==> config.mk <==
export PLATFORM = ihp-sg13g2
export DESIGN_NAME = shift_register_flat
export DESIGN_NICKNAME = d
export VERILOG_FILES = /design/src/rtl/shift_register_if.sv /design/src/rtl/shift_register.sv /design/src/flat_wrapper.sv
export SDC_FILE = /design/constraint.sdc
export NUM_CORES = 1
export LEC_CHECK = 0
export BUFFER_PORTS_ARGS = -buffer_cell sg13g2_buf_4
export CORE_MARGIN = 20
export CORE_UTILIZATION = 30
export CTS_BUF_LIST = sg13g2_buf_4 sg13g2_buf_8
export CTS_CLUSTER_SIZE = 7
export DETAILED_ROUTE_END_ITERATION = 8
export GPL_TIMING_DRIVEN = 0
export PLACE_DENSITY_LB_ADDON = 0.05
export SLEW_MARGIN = 20
export SYNTH_ARGS = -nofsm -noshare
export SYNTH_HDL_FRONTEND = slang
export SYNTH_SLANG_ARGS = --single-unit
==> constraint.sdc <==
create_clock -name clk -period 1.01 [get_ports clk]
set_clock_uncertainty 0.2 [all_clocks]
set_input_delay 0.101 -clock clk [delete_from_list [all_inputs] [get_ports clk]]
set_output_delay 0.101 -clock clk [all_outputs]
set_load 0.05 [all_outputs]
==> src/rtl/shift_register_if.sv <==
// Bus between the SPI-style peripheral sequencer and the shift register datapath.
// The master drives strobes, load and serial input; the slave returns register state.
interface shift_register_if #(
    parameter int width = 8
);
    logic             peripheralClkEdge;
    logic             peripheralClk8Edge;
    logic             parallelLoad;
    logic [width-1:0] parallelDataIn;
    logic             serialDataIn;
    logic [width-1:0] parallelDataOut;
    logic             serialDataOut;
    logic             wordReady;

    modport master (
        output peripheralClkEdge,
        output peripheralClk8Edge,
        output parallelLoad,
        output parallelDataIn,
        output serialDataIn,
        input  parallelDataOut,
        input  serialDataOut,
        input  wordReady
    );

    modport slave (
        input  peripheralClkEdge,
        input  peripheralClk8Edge,
        input  parallelLoad,
        input  parallelDataIn,
        input  serialDataIn,
        output parallelDataOut,
        output serialDataOut,
        output wordReady
    );
endinterface

==> src/rtl/shift_register.sv <==
// Serial/parallel shift register for the SPI-style peripheral datapath.
// Shifts MSB-out on peripheral clock-edge strobes and flags each completed word.
module shift_register #(
    parameter int width = 8
) (
    input  logic                  clk,
    input  logic                  resetN,
    shift_register_if.slave       bus
);
    localparam int cntW = $clog2(width + 1);
    localparam logic [cntW-1:0] lastBit = cntW'(width - 1);
    localparam logic [cntW-1:0] cntOne  = cntW'(1);

    logic [width-1:0] mem;
    logic [width-1:0] memNext;
    logic [cntW-1:0]  cnt;
    logic [cntW-1:0]  cntNext;
    logic             ready;
    logic             readyNext;

    always_comb begin
        memNext   = mem;
        cntNext   = cnt;
        readyNext = 1'b0;
        if (bus.peripheralClkEdge) begin
            if (bus.parallelLoad) begin
                memNext = bus.parallelDataIn;
                cntNext = '0;
            end else begin
                memNext = {mem[width-2:0], bus.serialDataIn};
                // A word-boundary strobe makes this shift bit 1 of a fresh word.
                if (bus.peripheralClk8Edge) begin
                    cntNext = cntOne;
                end else if (cnt == lastBit) begin
                    cntNext   = '0;
                    readyNext = 1'b1;
                end else begin
                    cntNext = cnt + cntOne;
                end
            end
        end
    end

    always_ff @(posedge clk) begin
        if (!resetN) begin
            mem   <= '0;
            cnt   <= '0;
            ready <= 1'b0;
        end else begin
            mem   <= memNext;
            cnt   <= cntNext;
            ready <= readyNext;
        end
    end

    assign bus.parallelDataOut = mem;
    assign bus.serialDataOut   = mem[width-1];
    assign bus.wordReady       = ready;
endmodule

==> src/flat_wrapper.sv <==
// flat-port wrapper written by rule: the top's interface ports become plain ports
module shift_register_flat 
#(
    parameter int width = 8
)
  (clk, resetN, bus_peripheralClkEdge, bus_peripheralClk8Edge, bus_parallelLoad, bus_parallelDataIn, bus_serialDataIn, bus_parallelDataOut, bus_serialDataOut, bus_wordReady);
  shift_register_if #(.width(width)) bus_i ();
  input  logic clk;
  input  logic resetN;
  input wire logic [$bits(bus_i.peripheralClkEdge)-1:0] bus_peripheralClkEdge;
  input wire logic [$bits(bus_i.peripheralClk8Edge)-1:0] bus_peripheralClk8Edge;
  input wire logic [$bits(bus_i.parallelLoad)-1:0] bus_parallelLoad;
  input wire logic [$bits(bus_i.parallelDataIn)-1:0] bus_parallelDataIn;
  input wire logic [$bits(bus_i.serialDataIn)-1:0] bus_serialDataIn;
  output wire logic [$bits(bus_i.parallelDataOut)-1:0] bus_parallelDataOut;
  output wire logic [$bits(bus_i.serialDataOut)-1:0] bus_serialDataOut;
  output wire logic [$bits(bus_i.wordReady)-1:0] bus_wordReady;
  assign bus_i.peripheralClkEdge = bus_peripheralClkEdge;
  assign bus_i.peripheralClk8Edge = bus_peripheralClk8Edge;
  assign bus_i.parallelLoad = bus_parallelLoad;
  assign bus_i.parallelDataIn = bus_parallelDataIn;
  assign bus_i.serialDataIn = bus_serialDataIn;
  assign bus_parallelDataOut = bus_i.parallelDataOut;
  assign bus_serialDataOut = bus_i.serialDataOut;
  assign bus_wordReady = bus_i.wordReady;
  shift_register #(.width(width)) u_core (.clk(clk), .resetN(resetN), .bus(bus_i));
endmodule
After elaboration in Yosys (flattened, before gate mapping)
Index checks and enable logic that the tools add are counted.
{ "totals": {"out_inout_bits": 10, "input_bits": 14, "wordCells": 13, "ff_bits": 13} }
{ "classes": {"n_addsub": 1, "n_reduce_logical": 1, "n_mux": 5, "n_bitwise": 2, "n_eq_ne": 1} }
{ "op_table": {"columns": ["operator", "n"], "rows": [
  ["$mux W4", 3],
  ["$mux W8", 1],
  ["$add A4 B1 Y4 const B", 1],
  ["$eq A4 B3 Y1 const B", 1],
  ["$reduce_or A4 Y1", 1],
  ["$not A1 Y1", 2],
  ["$mux W1", 1]
]} }

Logic depth before layout (Yosys ltp)
Gate-level depths: netlist of the first run.
{ "logic_depth": {"ltp_word": 4, "mapped_depth": 4, "depth_no_buf": 3} }

Worst setup path before layout of the first run
OpenSTA, ideal clock, no wires.
{ "synth_path": {"kind": "register -> register", "start": "register u_core.mem[4], in the netlist u_core.bus.parallelDataOut[4]", "end": "register u_core.mem[5], in the netlist u_core.bus.parallelDataOut[5]", "slack_ns": 0.135, "required_ns": 0.684, "synth_period_minus_slack_ns": 0.875, "arrival_time_ns": 0.550, "n_path_buf": 0, "path_stages_with_launch": 4, "setup_ns": 0.126, "cell_sequence": "dfrbpq_1 > mux2_1 > nor2_2 > nor3_2"} }
{ "synth_between": {"elab_chain_cells": 1} }
{ "synth_lines": {"columns": ["element", "line_no", "rtl"], "rows": [
  ["start, declared", "shift_register.sv:14", "logic [width-1:0] mem;"],
  ["start signal, assigned", "shift_register.sv:50", "mem <= memNext;"],
  ["$mux W8", "shift_register.sv:26", "if (bus.parallelLoad) begin"]
]} }
No other way between the ends.
A chain may end at the register's enable or synchronous reset.

Final worst setup path of the first run
{ "layout_path": {"start": "input bus_peripheralClk8Edge", "end": "register u_core.cnt[2]"} }
{ "layout_between": {"elab_chain_cells": 2} }
{ "layout_lines": {"columns": ["element", "line_no", "rtl"], "rows": [
  ["start, declared", "flat_wrapper.sv:11", "input wire logic [$bits(bus_i.peripheralClk8Edge)-1:0] bus_peripheralClk8Edge;"],
  ["$mux W4", "shift_register.sv:32", "if (bus.peripheralClk8Edge) begin"],
  ["$mux W4", "shift_register.sv:26", null],
  ["end signal, assigned", "shift_register.sv:51", "cnt <= cntNext;"],
  ["end, declared", "shift_register.sv:16", "logic [cntW-1:0] cnt;"]
]} }
No other way between the ends.

==> flow_summary_export.csv, run 1 <==
group,metric,value,unit
global_routing,antenna_found_initial,0,
die,tap_cells,0,
sta,drv_fanout,0,
critical_path,slowest_delay,380,ps
die,die_x,109,um
die,core_area,4380,sq um
power,power.switching,0.233,mW
route,route.metal3.wl,1.28,mm
status,outcome,"finished, violations left",
critical_path,startpoint_type,"primary input",
global_routing,track_usage,3.51,%
power,comb_power_share,18.8,%
clock_tree,clk_pin_slew,50,ps
critical_path,cpMaxStageDelayCell,"dlygate4sd3_1",
sta,max_freq,1070,MHz
logic_synthesis,syn_area,1410,sq um
sta,finalMaxSlewViolations,0,
logic_synthesis,ys_ff_latch,13,
die,io_pins,24,
sta,hold-worst-slack,-31.2,ps
route,drt_iter0_drc,25,
clock_tree,clockRootBuffer,"buf_4",
sta,worst_pin_slew,271,ps
layout,num-fill-cells,276,
layout,multi_input_area,624,sq um
clock_tree,htree_levels,1,
placed_design,globalplace.congestion,0.506,
route,wl,2.69,mm
critical_path,worstSetupPathType,"primary input to flip-flop",
route,metal4_length,0,um
route,wire_per_inst,21.6,um
power,power_frac_clock,19.1,%
critical_path,arrival,790,ps
placed_design,dpl.cell_count,115,
layout,syn_to_final_growth,42.3,%
job,maxCapViolations,0,
layout,drive_above_1_share,39.2,%
route,wl_metal2,1.42,mm
clock_tree,cts_made_buffers,3,
route,ant_nets,0,
critical_path,crit_buf_inv,2,
layout,diodes,0,
critical_path,required,860,ps
layout,nets,140,
logic_synthesis,synth_cells,76,
power,ir_drop,2810,uV
sta,layout_min_cycle_time,935,ps
sta,fin_crit_sh,92.6,%
logic_synthesis,synth_cell_type_count,21,
die,die_h,109,um
route,top_layer,"Metal3",
logic_synthesis,avgSynthCellArea,18.5,sq um
die,die_area,11800,sq um
power,pwr_density_cell,589,nW/um^2
logic_synthesis,yosysWarnings,1,
power,leakage,160,nW
global_routing,grt_pass1_vias,721,
sta,setup_ws,74.8,ps
sta,relSlewSlack,89.2,%
placed_design,port_buffers,23,
layout,fin_util,45.8,%
sta,finalSetupViolCount,0,
global_routing,grt_pass1_wl,4.59,mm
layout,final_common_cell,"buf_4",
critical_path,path_delay_family,"buffers and inverters",
sta,grt_setup_unrepaired,"false",
die,row_count,17,
power,swShare,19.7,%
power,seqPwrFrac,62.1,%
clock_tree,cts_tree,"built",
power,p_int,0.949,mW
critical_path,crit_chain,"buf_4, nor2_2, nand2_1, dlygate4sd3_1, o21ai_1",
placed_design,pre_cts_slack,-113,ps
global_routing,grt_max_degree,9,
clock_tree,clk_latency,180,ps
status,violations,"hold timing",
route,vias_per_cell,4.82,
layout,final_cell_mix,"27 x buf_4, 13 x dfrbpq_1, 13 x tiehi",
die,initial_utilization,32.2,%
clock_tree,cts_hold_buf,5,
route,vias,603,
layout,regArea,637,sq um
clock_tree,cts_max_path_buffers,2,
logic_synthesis,seq_area_frac_synth,45.2,%
placed_design,dp_hpwl,2.07,mm
critical_path,critPathCaptureType,"flip-flop",
route,detail_route.first_pass.iterations,2,
clock_tree,cts.sinks,13,
global_routing,gr-total-overflow,0,
route,drc,0,
layout,layout.cells.non_filler,125,
clock_tree,post-cts-setup-buffers,0,
clock_tree,cts_resized,0,
critical_path,worstPathMaxFanout,4,
sta,hold_viol,4,
hold_path,hp-class,"primary input to flip-flop",
==> cell usage after synthesis, drive strengths merged <==
library cell | n | area (sq um)
a21oi | 3 | 27.2
inv | 5 | 27.2
nand3 | 2 | 18.1
tiehi | 1 | 7.26
o21ai | 2 | 18.1
nor3 | 10 | 156
buf | 5 | 114
dfrbpq | 13 | 637
nand3b | 1 | 12.7
nor2 | 17 | 156
nor4 | 1 | 10.9
mux2 | 9 | 163
nand4 | 1 | 10.9
nand2b | 2 | 18.1
nand2 | 4 | 32.7
==> layout make-up <==
class	count	share of cell area (%)
Buffer	5	5.70
Tie cell	13	4.70
Sequential cell	13	31.7
Clock inverter	1	0.271
Multi-Input combinational cell	52	31.1
Inverter	5	1.36
Timing Repair Buffer	33	23.0
Clock buffer	3	2.17
==> metrics by stage <==
stage | area, sq um | setup TNS (ps) | total power [mW] | hold slack (ps)
6_report | 2010 | 0 | 1.18 | -31.2
3_3_place_gp | 1830 | 0 | 0.950 | 51.0
5_1_grt | 2010 | 0 | 1.23 | -22.2
2_1_floorplan | 1500 | 0 | 0.874 | 5.74
4_1_cts | 1990 | 0 | 1.19 | -80.9
3_5_place_dp | 1860 | -821 | 0.956 | 51.6
==> worst paths after layout <==
path                                    from                         endpoint  slack, ps  cells past startpoint
setup / recovery      bus_peripheralClk8Edge       u_core.cnt[2]$_SDFFE_PN0P_         70                      5
hold / removal        bus_peripheralClk8Edge  u_core.bus.wordReady$_SDFF_PP0_        -30                      4
setup reg to reg  u_core.cnt[0]$_SDFFE_PN0P_       u_core.cnt[3]$_SDFFE_PN0P_        160                      3
hold reg to reg   u_core.cnt[3]$_SDFFE_PN0P_  u_core.bus.wordReady$_SDFF_PP0_         70                      1
==> per-layer routing <==
metal	GRT usage [%]	up-vias
Metal5	0	-
Metal4	0	0
Metal2	8.62	255
Metal3	5.79	0
Metal1	-	348
==> flip-flops by register name (all words and copies together), names as in the netlist <==
| signal | count |
|---|---|
| u_core.bus.wordReady | 1 |
| u_core.cnt | 4 |
| u_core.bus.parallelDataOut | 8 |
==> cell families (layout without fill, tap and decap cells) <==
group / after synthesis / count (layout) / synth area share [%]
simple gates: 38 / 38 / 29.5
flops: 13 / 13 / 45.2
buf+inv: 10 / 47 / 10.0
mux: 9 / 9 / 11.6
compound gates: 5 / 5 / 3.22
other cells: 1 / 13 / 0.515
==> power by group through the flow <==
stage,clock (mW),sequential [mW],combinational (mW)
after floorplan,0,0.776,0.0983
after global placement,0,0.744,0.207
after detailed placement,0,0.744,0.211
after CTS,0.237,0.734,0.223
after global routing,0.258,0.736,0.240
final,0.226,0.734,0.222
==> worst reg2reg max path, stage delays in order (launching register included) <==
cell and delay (ps):
dfrbpq_1 250, nand3_1 130, a21oi_1 100, nor3_1 40
No activity file was read; power rests on OpenSTA's default activity.
==> run 2: changes to the inputs <==
--- a/config.mk
+++ b/config.mk
@@ -5,6 +5,7 @@
 export SDC_FILE = /design/constraint.sdc
 export NUM_CORES = 1
 export LEC_CHECK = 0
+export ABC_AREA = 1
 export BUFFER_PORTS_ARGS = -buffer_cell sg13g2_buf_4
 export CORE_MARGIN = 20
 export CORE_UTILIZATION = 30
==> run 2 against run 1 <==
The flow now finishes without violations. Flip-flop and latch count did not move. First-iteration DRC count shrank 36%. Highest routed layer is now Metal4. Die area decreased by 6.7%.
==> flow_summary_export.csv, run 2 <==
group,metric,value,unit
status,outcome,"complete, no violations",
layout,drive_above_1_share,26.7,%
logic_synthesis,avgSynthCellArea,16.6,sq um
logic_synthesis,ys_ff_latch,13,
logic_synthesis,synth.most_common_cell,"a21oi_1",
route,top_layer,"Metal4",
placed_design,dpl.cell_count,115,
clock_tree,post-cts-setup-buffers,0,
route,metal4_length,34,um
sta,max_freq,1070,MHz
layout,diodes,0,
die,core_area,3890,sq um
critical_path,startpoint_type,"primary input",
critical_path,r2r-start,"u_core.cnt[0]$_SDFFE_PN0P_",
logic_synthesis,synth_cell_type_count,20,
logic_synthesis,syn_area,1260,sq um
critical_path,regToRegEndpoint,"u_core.cnt[2]$_SDFFE_PN0P_",
critical_path,critPathCaptureType,"flip-flop",
clock_tree,cts_hold_buf,16,
route,wl_metal2,1.31,mm
logic_synthesis,seq_area_frac_synth,50.5,%
route,ant_nets,0,
critical_path,worstPathMaxFanout,3,
route,drt_iter0_drc,16,
clock_tree,cts_tree,"built",
critical_path,cp-startpoint,"bus_parallelLoad",
sta,hold_viol,0,
layout,regArea,637,sq um
layout,multi_input_area,463,sq um
clock_tree,clk_pin_slew,50,ps
logic_synthesis,yosysWarnings,1,
placed_design,dp_hpwl,2.08,mm
critical_path,crit_path_end,"u_core.cnt[3]$_SDFFE_PN0P_",
route,wl,2.73,mm
die,tap_cells,0,
die,die_x,105,um
sta,tns,0,ps
critical_path,r2r_slack,240,ps
sta,finalMaxSlewViolations,0,
placed_design,port_buffers,23,
clock_tree,cts_made_buffers,3,
critical_path,worstSetupPathType,"primary input to flip-flop",
global_routing,grt_pass1_vias,702,
layout,final_common_cell,"buf_4",
route,route.metal3.wl,1.38,mm
layout,num-fill-cells,235,
critical_path,slowest_delay,380,ps
clock_tree,cts_max_path_buffers,2,
clock_tree,htree_levels,1,
route,drc,0,
die,die_h,105,um
global_routing,grt_pass1_wl,4.31,mm
power,pwr_density_cell,581,nW/um^2
layout,syn_to_final_growth,60.3,%
sta,grt_setup_unrepaired,"false",
sta,worst_pin_slew,264,ps
sta,fin_crit_sh,92.8,%
layout,final_cell_mix,"27 x buf_4, 20 x a21oi_1, 16 x dlygate4sd3_1",
critical_path,r2r_cells,4,
clock_tree,clockRootBuffer,"buf_4",
logic_synthesis,synth_ff_type,"dfrbpq_1",
logic_synthesis,synth_top_cell_area_share,50.5,%
route,wire_per_inst,20.2,um
clock_tree,cts.sinks,13,
job,maxCapViolations,0,
logic_synthesis,synthTopCellsByCount,"20 x a21oi_1, 13 x dfrbpq_1, 13 x nand2_1, 9 x o21ai_1, 3 x nor2_1",
power,leakage,131,nW
power,ir_drop,4860,uV
critical_path,crit_chain,"buf_4, dlygate4sd3_1, nor2_2, nand2_1, a21oi_1",
critical_path,cpMaxStageDelayCell,"dlygate4sd3_1",
route,vias_per_cell,4.76,
logic_synthesis,ys_top_cells_by_area,"dfrbpq_1 51%, a21oi_1 14%, nand2_1 7.5%, o21ai_1 6.5%, buf_8 3.7%",
logic_synthesis,synth_cells,76,
route,detail_route.first_pass.iterations,4,
sta,drv_fanout,0,
die,die_area,11000,sq um
critical_path,required,860,ps
layout,nets,150,
global_routing,grt_max_degree,9,
critical_path,arrival,790,ps
sta,finalSetupViolCount,0,
die,initial_utilization,32.4,%
placed_design,globalplace.congestion,0.491,
sta,layout_min_cycle_time,938,ps
clock_tree,clk_latency,170,ps
global_routing,gr-total-overflow,0,
global_routing,track_usage,3.75,%
clock_tree,cts_resized,0,
sta,relSlewSlack,89.5,%
layout,layout.cells.non_filler,135,
layout,largest_reg_flops,8,
route,vias,642,
die,io_pins,24,
global_routing,antenna_found_initial,0,
logic_synthesis,synth_top_area_cell,"dfrbpq_1",
die,row_count,16,
hold_path,hp-class,"primary input to flip-flop",
-- run 2: logic make-up (layout without fill, tap and decap cells) --
group                  count (synthesis)  after routing  share of synthesized area [%]
DFF                                   13             13                           50.5
other                                  1             13                          0.576
buffers and inverters                  9             56                           12.2
AOI/OAI and AO/OA                     30             30                           22.0
and+or+nand+nor                       23             23                           14.7
-- run 2: worst min path at each step --
stage                                     from  slack [ps]  cells past startpoint                                          to
floorplan                bus_peripheralClkEdge          -4                      2             u_core.bus.wordReady$_SDFF_PP0_
global placement    u_core.cnt[3]$_SDFFE_PN0P_          60                      2                  u_core.cnt[3]$_SDFFE_PN0P_
detailed placement  u_core.cnt[3]$_SDFFE_PN0P_          70                      2                  u_core.cnt[3]$_SDFFE_PN0P_
CTS                      bus_peripheralClkEdge          20                      4  u_core.bus.parallelDataOut[5]$_SDFFE_PN0P_
global route             bus_peripheralClkEdge          30                      4  u_core.bus.parallelDataOut[6]$_SDFFE_PN0P_
finish                   bus_peripheralClkEdge          20                      4  u_core.bus.parallelDataOut[5]$_SDFFE_PN0P_
-- run 2: cell type report --
type	instances	share of cell area, %
tie cells	13	4.67
inverters	4	1.97
flip-flops and latches	13	31.5
clock inverters	1	0.269
clock buffers	3	2.15
repair buffers	43	30.9
multi-input cells	53	22.9
plain buffers	5	5.66
-- run 2: critical path: cells and delay by family --
family | cells | cell delay, ps
AO/OA/AOI/OAI | 1 | 70
buffers and inverters | 2 | 450
AND/OR/NAND/NOR | 2 | 170
-- run 2: report_power, final --
part           switching (mW)  internal [mW]
combinational           0.103          0.113
clock                   0.113          0.113
sequential             0.0117          0.721
-- run 2: metrics by stage --
step	setup WS (ps)	area (sq um)	power (mW)	util [%]	hold slack, ps
3_3_place_gp	241	1680	0.918	43.2	58.5
6_report	72.5	2020	1.18	52.0	16.7
4_1_cts	67.1	2020	1.19	52.0	15.5
2_1_floorplan	149	1350	0.842	-	-4.18
5_1_grt	16.1	2020	1.22	52.0	33.9
3_5_place_dp	-23.6	1710	0.923	44.0	68.1
-- run 2: layer usage --
layer   vias up  global-route usage, %
Metal5        -                      0
Metal4        0                      0
Metal3        2                   6.44
Metal2      271                   8.86
Metal1      369                      -
